==> config.mk <==
export PLATFORM = asap7
export DESIGN_NAME = fetch_ctrl
export DESIGN_NICKNAME = d
export VERILOG_FILES = /design/src/rtl/fetch_ctrl.sv
export SDC_FILE = /design/constraint.sdc
export NUM_CORES = 1
export LEC_CHECK = 0
export BUFFER_PORTS_ARGS = -buffer_cell BUFx2_ASAP7_75t_R
export CAP_MARGIN = 20
export CORE_AREA = 1 1 5.1 5.3
export CORNER = BC
export CTS_CLUSTER_SIZE = 25
export DETAILED_ROUTE_END_ITERATION = 7
export DIE_AREA = 0 0 6.1 6.3
export PLACE_DENSITY = 0.72
export SYNTH_ARGS = -nofsm -noshare
export SYNTH_HDL_FRONTEND = slang
export SYNTH_SLANG_ARGS = --single-unit
==> constraint.sdc <==
# times in ps, capacitances in fF
create_clock -name clk -period 170 [get_ports clk]
set_input_delay 34 -clock clk [delete_from_list [all_inputs] [get_ports clk]]
set_output_delay 34 -clock clk [all_outputs]
set_load 5 [all_outputs]
==> src/rtl/fetch_ctrl.sv <==
// Fetch-stage sequencing controller: boot hold-off, load-use stall, redirect refill, drain/halt.
// Define FETCH_PERF_EN to add the stall/flush/bubble performance counters.
module fetch_ctrl #(
   parameter int IROM_LAT     = 1,
   parameter int BOOT_CYCLES  = 2,
   parameter int DRAIN_CYCLES = 3
) (
   input  logic        clk,
   input  logic        rst,
   input  logic        jump_en,
   input  logic        hazard_stall,
   input  logic        halt_req,
   input  logic        resume_req,
   output logic        pc_we,
   output logic        if_id_we,
   output logic        if_id_flush,
   output logic        id_ex_flush,
   output logic        inst_valid,
   output logic        halted
`ifdef FETCH_PERF_EN
   ,
   output logic [31:0] stall_cnt,
   output logic [31:0] flush_cnt,
   output logic [31:0] bubble_cnt
`endif
);

   localparam logic [2:0] ST_BOOT   = 3'd0;
   localparam logic [2:0] ST_RUN    = 3'd1;
   localparam logic [2:0] ST_REFILL = 3'd2;
   localparam logic [2:0] ST_DRAIN  = 3'd3;
   localparam logic [2:0] ST_HALT   = 3'd4;

   localparam logic [3:0] BOOT_LOAD  = 4'(BOOT_CYCLES);
   localparam logic [3:0] LAT_LOAD   = 4'(IROM_LAT - 1);
   localparam logic [3:0] DRAIN_LOAD = 4'(DRAIN_CYCLES);
   // A single-cycle IROM needs no refill window, so PC changes go straight back to RUN.
   localparam logic [2:0] FILL_STATE = (IROM_LAT == 1) ? ST_RUN : ST_REFILL;

   generate
      if (IROM_LAT < 1 || IROM_LAT > 4) begin : g_bad_irom_lat
         $error("fetch_ctrl: IROM_LAT must be 1..4");
      end
      if (BOOT_CYCLES < 1 || BOOT_CYCLES > 15) begin : g_bad_boot_cycles
         $error("fetch_ctrl: BOOT_CYCLES must be 1..15");
      end
      if (DRAIN_CYCLES < 1 || DRAIN_CYCLES > 7) begin : g_bad_drain_cycles
         $error("fetch_ctrl: DRAIN_CYCLES must be 1..7");
      end
   endgenerate

   logic [2:0] state_q, state_d;
   logic [3:0] cnt_q, cnt_d;
   logic       halted_q, halted_d;
   logic [3:0] cnt_dec;
   logic       cnt_last;

   assign cnt_dec  = (cnt_q == 4'd0) ? 4'd0 : cnt_q - 4'd1;
   assign cnt_last = (cnt_q <= 4'd1);

   always_comb begin
      state_d     = state_q;
      cnt_d       = cnt_q;
      pc_we       = 1'b0;
      if_id_we    = 1'b0;
      if_id_flush = 1'b0;
      id_ex_flush = 1'b0;
      inst_valid  = 1'b0;
      case (state_q)
         ST_BOOT: begin
            if_id_flush = 1'b1;
            id_ex_flush = 1'b1;
            cnt_d       = cnt_dec;
            if (cnt_last) begin
               state_d = FILL_STATE;
               cnt_d   = LAT_LOAD;
            end
         end
         ST_RUN: begin
            if (jump_en) begin
               pc_we       = 1'b1;
               if_id_flush = 1'b1;
               id_ex_flush = 1'b1;
               state_d     = FILL_STATE;
               cnt_d       = LAT_LOAD;
            end else if (hazard_stall) begin
               id_ex_flush = 1'b1;
               inst_valid  = 1'b1;
            end else if (halt_req) begin
               if_id_flush = 1'b1;
               state_d     = ST_DRAIN;
               cnt_d       = DRAIN_LOAD;
            end else begin
               pc_we      = 1'b1;
               if_id_we   = 1'b1;
               inst_valid = 1'b1;
            end
         end
         ST_REFILL: begin
            if_id_flush = 1'b1;
            if (jump_en) begin
               pc_we       = 1'b1;
               id_ex_flush = 1'b1;
               cnt_d       = LAT_LOAD;
            end else begin
               cnt_d = cnt_dec;
               if (cnt_last) begin
                  state_d = ST_RUN;
               end
            end
         end
         ST_DRAIN: begin
            // A late redirect still updates the PC so resume starts at the right address.
            if_id_flush = 1'b1;
            cnt_d       = cnt_dec;
            if (jump_en) begin
               pc_we       = 1'b1;
               id_ex_flush = 1'b1;
            end
            if (cnt_last) begin
               state_d = ST_HALT;
            end
         end
         ST_HALT: begin
            if_id_flush = 1'b1;
            id_ex_flush = 1'b1;
            if (resume_req) begin
               state_d = FILL_STATE;
               cnt_d   = LAT_LOAD;
            end
         end
         default: begin
            state_d = ST_BOOT;
            cnt_d   = BOOT_LOAD;
         end
      endcase
      halted_d = (state_d == ST_HALT);
   end

   always_ff @(posedge clk) begin
      if (rst) begin
         state_q  <= ST_BOOT;
         cnt_q    <= BOOT_LOAD;
         halted_q <= 1'b0;
      end else begin
         state_q  <= state_d;
         cnt_q    <= cnt_d;
         halted_q <= halted_d;
      end
   end

   assign halted = halted_q;

`ifdef FETCH_PERF_EN
   logic [31:0] stall_cnt_q, stall_cnt_d;
   logic [31:0] flush_cnt_q, flush_cnt_d;
   logic [31:0] bubble_cnt_q, bubble_cnt_d;

   always_comb begin
      stall_cnt_d  = stall_cnt_q;
      flush_cnt_d  = flush_cnt_q;
      bubble_cnt_d = bubble_cnt_q;
      if (state_q == ST_RUN && !jump_en && hazard_stall) begin
         stall_cnt_d = stall_cnt_q + 32'd1;
      end
      if (jump_en && (state_q == ST_RUN || state_q == ST_REFILL || state_q == ST_DRAIN)) begin
         flush_cnt_d = flush_cnt_q + 32'd1;
      end
      if (!inst_valid && state_q != ST_BOOT && state_q != ST_HALT) begin
         bubble_cnt_d = bubble_cnt_q + 32'd1;
      end
   end

   always_ff @(posedge clk) begin
      if (rst) begin
         stall_cnt_q  <= 32'd0;
         flush_cnt_q  <= 32'd0;
         bubble_cnt_q <= 32'd0;
      end else begin
         stall_cnt_q  <= stall_cnt_d;
         flush_cnt_q  <= flush_cnt_d;
         bubble_cnt_q <= bubble_cnt_d;
      end
   end

   assign stall_cnt  = stall_cnt_q;
   assign flush_cnt  = flush_cnt_q;
   assign bubble_cnt = bubble_cnt_q;
`endif

endmodule
==> flow_summary.yaml, run 1 <==
drt:
  wl_m4_microns: 26
  wl_m2_microns: 69
  viasPerCell: 6.55
  antenna_left: 0
  vias: 858
  wl_per_cell_microns: 1.55
  drcViolationCount: 0
  m3_wirelength_microns: 96
  firstDrtPassIters: 2
  wl_microns: 203
  drt_iter0_drc: 14
timing:
  setup_ws_ps: -17.5
  clock-skew-final_ps: 1.97
  setup_violations: 6
  min_period_ps: 188
  slew_violations: 0
  fmax_ghz: 5.33
  fin_tns_setup_ps: -65.6
  period_share_pct: 110
  tightestPinTransition_ps: 35.5
  grt_setup_unrepaired: "yes"
  relSlewSlack_pct: 88.9
  finalHoldViolCount: 0
grt:
  grt_usage_pct: 5.98
  grt_pass1_wl_microns: 299
  grt_max_degree: 10
  overflow: 0
  grt_pass1_vias: 721
yosys:
  yosys_warnings: 1
  ys_seq_area_share_pct: 26.0
  synth_cell_types: 25
  synth_area_leaders: "DFFHQNx1 26%, AO21x1 7.8%, AND3x1 6.7%, NAND2x1 5.6%, OA21x2 5.2%"
  syn-mean-instance-area_sq_um: 0.114
  synth_area_sq_um: 7.84
  synth_top_area_share_pct: 26.0
  syn-num-nets: 75
  ys_ff_latch: 7
  syn_inst: 69
  synth_top_area_cell: "DFFHQNx1"
setup_path:
  path_class: "reg2out"
  cp.arrival_ps: 154
  timing.rr.end: "cnt_q[1]"
  rr_startpoint: "state_q[0]"
  worstRegToRegCells: 7
  slowest_stage: "DFFHQNx2"
  crit_family: "flip-flops"
  slowest_delay_ps: 47
  cp_num_buf_inv: 3
  cp_max_fo: 3
  path_cells: "BUFx6f, INVx5, AND4x2, AND2x4, BUFx6f"
  cp_common_cell: "BUFx6f"
  cp-end-kind: "primary output"
  r2r_slack_ps: -0.4
  cp.required_ps: 136
  start_kind: "flip-flop"
place:
  pre_cts_ws_ps: 2.56
  gp_congestion: 0.476
  placed_area_sq_um: 9.90
  place_hpwl_microns: 122
  portBuffers: 11
power:
  power_density_nw_per_um2: 20000
  ir_drop_uv: 5700
  finalPower_w: 0.000238
  p_leak_nw: 8.89
min_path:
  whs_endpoint: "state_q[2]"
  hp-start: "rst"
  min_path_cells: 2
  hp-class: "in2reg"
run_status:
  status: "finished, violations left"
  violations: "negative setup slack"
cts:
  h-tree-depth: 1
  cts.root.buffer_cell: "BUFx2"
  cts_hold_buf: 0
  clock_sinks: 7
  path_clk_slew_ps: 13
  clock_latency_ps: 29
  cts_tree: "done"
  cts_made_buffers: 3
  ctsLongestPathBuffers: 2
layout:
  areaGrowthSynthToFinish_pct: 51.5
  stdcell_area_sq_um: 11.9
  finalNetCount: 108
  fill_cells: 77
  diodes: 0
  drive_above_1_share_pct: 53.5
  seq_area_sq_um: 2.07
  multiInputGateArea_sq_um: 5.15
floorplan:
  fp.dieH_microns: 6.30
  start_util_pct: 47.8
  die_x_microns: 6.10
  core_area_sq_um: 16.4
  io_pins: 12
  die_area_sq_um: 38.4
  rows: 15
job:
  drv_cap: 0
-- repair_timing --
| item | CTS | global route |
|---|---|---|
| pin swaps | 1 | 6 |
| gates resized for setup | 12 | 6 |
| setup buffers | 7 | 6 |
| endpoints found under the setup margin | 6 | 6 |
-- layout make-up --
cell class	count	area share [%]
Multi-Input combinational cell	49	43.3
Timing Repair Buffer	32	25.5
Sequential cell	7	17.4
Tap cell	30	7.36
Inverter	9	3.93
Clock buffer	4	2.45
-- synthesized netlist by cell type --
master and count:
AND2x2 4, AND3x1 6, AND4x1 1, AND4x2 1, AND5x1 1, AO21x1 7
AO221x1 1, AO22x1 2, AO32x1 2, AO32x2 2, AOI21x1 2, BUFx2 2
BUFx3 1, BUFx6f 1, DFFHQNx1 7, INVx1 8, INVx5 1, NAND2x1 5
NAND3x1 1, NOR2x1 3, OA211x2 2, OA21x2 4, OAI21x1 2, OR3x1 2
OR4x1 1
-- through the flow --
step / cells / hold slack (ps) / util, %
floorplan: 69 / 28.7 / -
global placement: 114 / 45.6 / 60.4
detailed placement: 114 / 45.2 / 60.4
CTS: 125 / 15.4 / 68.2
global route: 131 / 14.2 / 72.4
finish: 131 / 14.8 / 72.4
-- flip-flops by register name (all words and copies together), names as in the netlist --
name / cells
state_q: 3
cnt_q: 4
-- worst max-delay path by stage --
stage / startpoint / end / slack (ps) / cells past startpoint
floorplan: state_q[0] / cnt_q[2] / 10 / 6
global placement: state_q[0] / cnt_q[2] / 4 / 5
detailed placement: state_q[0] / pc_we / 3 / 4
CTS: state_q[0] / if_id_we / -15 / 5
global route: state_q[0] / if_id_we / -20 / 5
finish: state_q[0] / inst_valid / -18 / 5
-- routing by layer --
metal	global-route usage, %	share of wire [%]	vias up
M1	-	-	313
M7	0	0	-
M6	0	0	0
M2	14.4	34	436
M4	1.83	13	18
M3	10.6	47	91
M5	2.61	4.9	0
-- cell usage in the layout (no fill, tap or decap), drive strengths merged --
cell type	instances
AO22	2
AND2	4
OR3	2
OA211	2
OR4	1
OA21	4
NAND2	5
NOR2	3
OAI21	2
AND5	1
BUF	36
AOI21	2
AND3	6
AO21	7
INV	9
AO32	4
AO221	1
AND4	2
NAND3	1
DFFHQN	7
-- cell families (layout without fill, tap and decap cells) --
| kind of cell | Yosys count | count (layout) | synth area share (%) |
|---|---|---|---|
| flip-flops | 7 | 7 | 26.0 |
| AO/OA/AOI/OAI | 24 | 24 | 33.5 |
| buffers and inverters | 13 | 45 | 10.6 |
| AND/OR/NAND/NOR | 25 | 25 | 29.9 |
-- worst register-to-register path, stage by stage, from the launching register on --
cell and delay (ps):
DFFHQNx2 46, BUFx3 17, BUFx6f 13, BUFx4f 14
OA21x2 16, OA21x2 20, AO221x1 24, OA21x2 16
-- report_power, final --
| group | internal, W | total, W | switching, W |
|---|---|---|---|
| Clock | 0.0000311 | 0.0000576 | 0.0000265 |
| Combinational | 0.0000580 | 0.000105 | 0.0000474 |
| Sequential | 0.0000696 | 0.0000747 | 0.00000507 |
No activity file was read; power rests on OpenSTA's default activity.
==> run 2, diff against run 1 <==
--- a/config.mk
+++ b/config.mk
@@ -7,11 +7,11 @@
 export LEC_CHECK = 0
 export BUFFER_PORTS_ARGS = -buffer_cell BUFx2_ASAP7_75t_R
 export CAP_MARGIN = 20
-export CORE_AREA = 1 1 5.1 5.3
+export CORE_AREA = 2.5 2.5 6.6 6.8
 export CORNER = BC
 export CTS_CLUSTER_SIZE = 25
 export DETAILED_ROUTE_END_ITERATION = 7
-export DIE_AREA = 0 0 6.1 6.3
+export DIE_AREA = 0 0 9.1 9.3
 export PLACE_DENSITY = 0.72
 export SYNTH_ARGS = -nofsm -noshare
 export SYNTH_HDL_FRONTEND = slang
==> run 2 against run 1 <==
  * The run still ends with negative setup slack unresolved
  * Clock skew decreased by 0.74 ps
  * Non-clock buffer count decreased by 1
  * First-iteration DRC count rose to 2.9 times the previous value
  * Flip-flop and latch count unchanged
  * Cell count down 0.76%
  * Total power fell by 2.8%
  * Setup slack better by 3.5 ps
  * Fmax grew 1.9%
  * Sequential share of layout area rose by 0.13 points
  * Critical path type unchanged
  * Largest cell class unchanged
  * Highest routed layer unchanged
==> flow_summary.yaml, run 2 (synthesis gave the netlist of run 1 again) <==
drt:
  drcViolationCount: 0
  wl_per_cell_microns: 1.56
  drt_iter0_drc: 41
  vias: 774
  viasPerCell: 5.95
  antenna_left: 0
  firstDrtPassIters: 2
  wl_microns: 203
run_status:
  status: "finished, violations left"
  violations: "negative setup slack"
min_path:
  hp-class: "in2reg"
cts:
  clock_latency_ps: 28
  cts.root.buffer_cell: "BUFx2"
  h-tree-depth: 1
  cts_hold_buf: 0
  clock_sinks: 7
  path_clk_slew_ps: 11
  cts_tree: "done"
  ctsLongestPathBuffers: 2
  cts_made_buffers: 3
setup_path:
  cp.arrival_ps: 150
  slowest_delay_ps: 52
  cp.required_ps: 136
  cp_max_fo: 3
  slowest_stage: "DFFHQNx2"
  start_kind: "flip-flop"
  cp_common_cell: "BUFx3"
  cp-end-kind: "primary output"
  path_cells: "BUFx3, AO21x1, AO22x1, BUFx3"
  path_class: "reg2out"
floorplan:
  core_area_sq_um: 16.4
  die_area_sq_um: 84.6
  fp.dieH_microns: 9.30
  rows: 15
  start_util_pct: 47.8
  io_pins: 12
  die_x_microns: 9.10
power:
  p_leak_nw: 8.87
  p_int_w: 0.000156
  switchingPower_w: 0.0000755
  p_sw_share_pct: 32.7
  ir_drop_uv: 5220
  p_clk_share_pct: 23.9
  combPwrFrac_pct: 43.2
  seqPwrFrac_pct: 32.9
  power_density_nw_per_um2: 19600
  finalPower_w: 0.000231
place:
  gp_congestion: 0.474
  placed_area_sq_um: 9.84
  portBuffers: 11
  place_hpwl_microns: 144
  placed_cells: 114
layout:
  areaGrowthSynthToFinish_pct: 50.4
  stdcell_count: 130
  drive_above_1_share_pct: 53.0
  finalNetCount: 107
  top_regs: "cnt_q: 4 flops, state_q: 3 flops"
  fill_cells: 83
  largest_register_ffs: 4
  stdcell_area_sq_um: 11.8
  regMostFlops: "cnt_q"
  diodes: 0
  mostFrequentLayoutCells: "18 x BUFx3, 11 x BUFx2, 8 x INVx1"
  final_common_cell: "BUFx3"
timing:
  period_share_pct: 108
  min_period_ps: 184
  tightestPinTransition_ps: 37.4
  grt_setup_unrepaired: "yes"
  slew_violations: 0
  relSlewSlack_pct: 88.3
  clock-skew-final_ps: 1.23
  fmax_ghz: 5.44
  setup_violations: 5
  setup_ws_ps: -14.0
  finalHoldViolCount: 0
grt:
  grt_pass1_vias: 710
  grt_pass1_wl_microns: 319
  grt_usage_pct: 3.08
  grt_max_degree: 10
  overflow: 0
job:
  drv_cap: 0
## run 2: cell count changes in the layout (fill, tap and decap cells not counted), sizes merged
cell  before  now
BUF       36   35
## run 2: timing repair
action                                  CTS  global route
gates resized for setup                  15             4
pin swaps                                 3             4
setup buffers                             7             5
endpoints found under the setup margin    6            10
## run 2: metrics by stage
step | util (%) | setup TNS [ps] | setup slack, ps | hold WS [ps]
after floorplan | - | 0 | 10.5 | 28.7
after global placement | 60.0 | 0 | 1.48 | 45.7
after detailed placement | 60.0 | 0 | 0.964 | 45.8
after CTS | 68.4 | -47.3 | -13.8 | 14.9
after global routing | 71.9 | -68.3 | -18.1 | 14.9
final | 71.9 | -46.9 | -14.0 | 15.5
## run 2: area by class of cell
cell class	instances	area [sq um]	area share (%)
timing repair buffer	31	2.96	25.1
sequential	7	2.07	17.6
tap	30	0.875	7.42
clock buffer	4	0.292	2.47
multi-input combinational	49	5.15	43.6
inverter	9	0.452	3.83
## run 2: final timing paths
kind,startpoint,end,slack [ps],cells past startpoint
worst max-delay path,state_q[0],id_ex_flush,-14,4
worst max register to register,state_q[1],cnt_q[2],3,6
worst min register to register,cnt_q[0],cnt_q[0],59,3
worst min-delay path,rst,state_q[2],15,2
## run 2: power groups by stage
stage / Clock (W) / Combinational (W) / Sequential [W]
global route: 0.0000582 / 0.000104 / 0.0000764
floorplan: 0 / 0.0000644 / 0.0000748
CTS: 0.0000561 / 0.0000918 / 0.0000759
global placement: 0 / 0.0000770 / 0.0000778
finish: 0.0000552 / 0.0000998 / 0.0000761
detailed placement: 0 / 0.0000770 / 0.0000779
## run 2: critical path, delay by kind of cell (launching register included)
kind,cells,cell delay [ps]
flip-flops,1,52
buffers and inverters,2,36
AO/OA/AOI/OAI,2,33
## run 2: layer usage
metal,vias to the layer above,routed length (microns),global-route usage [%]
M4,17,21,2.13
M2,399,69,5.61
M5,0,15,1.72
M7,-,0,0
M1,311,-,-
M6,0,0,0
M3,47,96,5.72
==> run 3, diff against run 2 <==
--- a/config.mk
+++ b/config.mk
@@ -12,7 +12,7 @@
 export CTS_CLUSTER_SIZE = 25
 export DETAILED_ROUTE_END_ITERATION = 7
 export DIE_AREA = 0 0 9.1 9.3
-export PLACE_DENSITY = 0.72
+export PLACE_DENSITY_LB_ADDON = 0.1
 export SYNTH_ARGS = -nofsm -noshare
 export SYNTH_HDL_FRONTEND = slang
 export SYNTH_SLANG_ARGS = --single-unit
==> run 3 against run 2 <==
  * The run still ends with negative setup slack unresolved
  * Cell count down 3.8%
  * Sequential share of layout area up 1.2 points
  * Via count down 4.3%
  * Flip-flop and latch count unchanged
  * Hold slack worse by 0.37 ps
  * Die area unchanged
  * Largest power group unchanged
==> flow_summary.yaml, run 3 (synthesis gave the netlist of run 1 again) <==
setup_path:
  cp.required_ps: 136
  slowest_delay_ps: 45
  cp_common_cell: "BUFx6f"
  cp_max_fo: 3
  crit_family: "flip-flops"
  path_class: "reg2out"
  slowest_stage: "DFFHQNx2"
  cp_num_buf_inv: 3
  cp-end-kind: "primary output"
  path_cells: "BUFx6f, INVx5, AND4x2, AND2x2, BUFx6f"
  start_kind: "flip-flop"
  cp.arrival_ps: 153
cts:
  cts_made_buffers: 3
  ctsLongestPathBuffers: 2
  h-tree-depth: 1
  clock_sinks: 7
  cts_tree: "done"
  clock_latency_ps: 28
  cts.root.buffer_cell: "BUFx2"
  path_clk_slew_ps: 12
power:
  p_int_w: 0.000148
  combPwrFrac_pct: 40.5
  seqPwrFrac_pct: 34.1
  power_density_nw_per_um2: 19900
  switchingPower_w: 0.0000719
  p_sw_share_pct: 32.7
  p_leak_nw: 7.80
  ir_drop_uv: 4180
  p_clk_share_pct: 25.5
timing:
  setup_violations: 5
  tightestPinTransition_ps: 37.7
  clock-skew-final_ps: 1.36
  min_period_ps: 187
  period_share_pct: 110
  fmax_ghz: 5.36
  finalHoldViolCount: 0
  setup_ws_ps: -16.7
  fin_tns_setup_ps: -62.0
  slew_violations: 0
  relSlewSlack_pct: 88.2
  grt_setup_unrepaired: "yes"
layout:
  top_regs: "cnt_q: 4 flops, state_q: 3 flops"
  final_common_cell: "BUFx3"
  stdcell_area_sq_um: 11.1
  mostFrequentLayoutCells: "15 x BUFx3, 12 x BUFx2, 8 x INVx1"
  largest_register_ffs: 4
  regMostFlops: "cnt_q"
  diodes: 0
  finalNetCount: 102
  drive_above_1_share_pct: 48.4
  areaGrowthSynthToFinish_pct: 40.9
  fill_cells: 80
grt:
  grt_pass1_wl_microns: 322
  grt_pass1_vias: 700
  grt_usage_pct: 2.94
  grt_max_degree: 9
  overflow: 0
place:
  placed_area_sq_um: 9.84
  place_hpwl_microns: 141
  portBuffers: 11
  pre_cts_ws_ps: 1.88
  gp_congestion: 0.478
drt:
  wl_per_cell_microns: 1.56
  drcViolationCount: 0
  wl_m4_microns: 15
  antenna_left: 0
  wl_m2_microns: 65
  wl_microns: 195
  viasPerCell: 5.93
  firstDrtPassIters: 2
  drt_iter0_drc: 44
  m3_wirelength_microns: 104
  vias: 741
floorplan:
  fp.dieH_microns: 9.30
  core_area_sq_um: 16.4
  die_area_sq_um: 84.6
  die_x_microns: 9.10
  rows: 15
  io_pins: 12
  start_util_pct: 47.8
run_status:
  status: "finished, violations left"
  violations: "negative setup slack"
job:
  drv_cap: 0
min_path:
  hp-class: "in2reg"
-- run 3: changes by cell type in the layout (fill, tap and decap cells not counted), sizes merged --
cell / delta
BUF: -5
-- run 3: layout make-up --
cell class	instances	area (sq um)	area share (%)
Multi-Input combinational cell	49	5.03	45.5
Timing Repair Buffer	26	2.33	21.1
Sequential cell	7	2.07	18.7
Tap cell	30	0.875	7.92
Inverter	9	0.452	4.09
Clock buffer	4	0.292	2.64
-- run 3: final timing paths --
| path | start | endpoint | slack, ps | depth (start not counted) |
|---|---|---|---|---|
| setup / recovery | state_q[0] | if_id_we | -17 | 5 |
| setup reg to reg | state_q[1] | cnt_q[2] | 3 | 5 |
| hold reg to reg | state_q[2] | state_q[2] | 49 | 2 |
| hold / removal | rst | state_q[2] | 15 | 2 |
-- run 3: stage by stage --
stage | hold WS [ps] | power (W) | util (%) | instances
after floorplan | 28.7 | 0.000139 | - | 69
after global placement | 45.7 | 0.000155 | 60.0 | 114
after detailed placement | 45.9 | 0.000154 | 60.0 | 114
after CTS | 15.5 | 0.000217 | 66.8 | 124
after global routing | 15.0 | 0.000226 | 67.4 | 125
final | 15.1 | 0.000220 | 67.4 | 125
-- run 3: routing by layer --
layer	vias up	GRT usage, %	part of all wire [%]
M1	301	-	-
M2	380	5.83	33
M3	48	6.04	53
M4	12	1.39	7.7
M5	0	0.956	4.6
M6	0	0	0
M7	-	0	0
-- run 3: power groups by stage --
stage	Combinational [W]	Clock [W]	Sequential, W
2_1_floorplan	0.0000644	0	0.0000748
3_3_place_gp	0.0000769	0	0.0000779
3_5_place_dp	0.0000764	0	0.0000780
4_1_cts	0.0000863	0.0000559	0.0000747
5_1_grt	0.0000921	0.0000586	0.0000751
6_report	0.0000889	0.0000560	0.0000748
-- run 3: what timing repair did --
item / 4_1_cts / 5_1_grt
resized for setup: 10 / 0
hold buffers: 0 / 0
pin swaps: 1 / 2
setup buffers: 6 / 1
endpoints found under the setup margin: 6 / 6
-- run 3: worst reg2reg max path, stage by stage, from the launching register on --
cell	delay, ps
DFFHQNx2	49
BUFx3	20
BUFx3	19
AO32x2	34
AO21x1	19
AO32x2	25
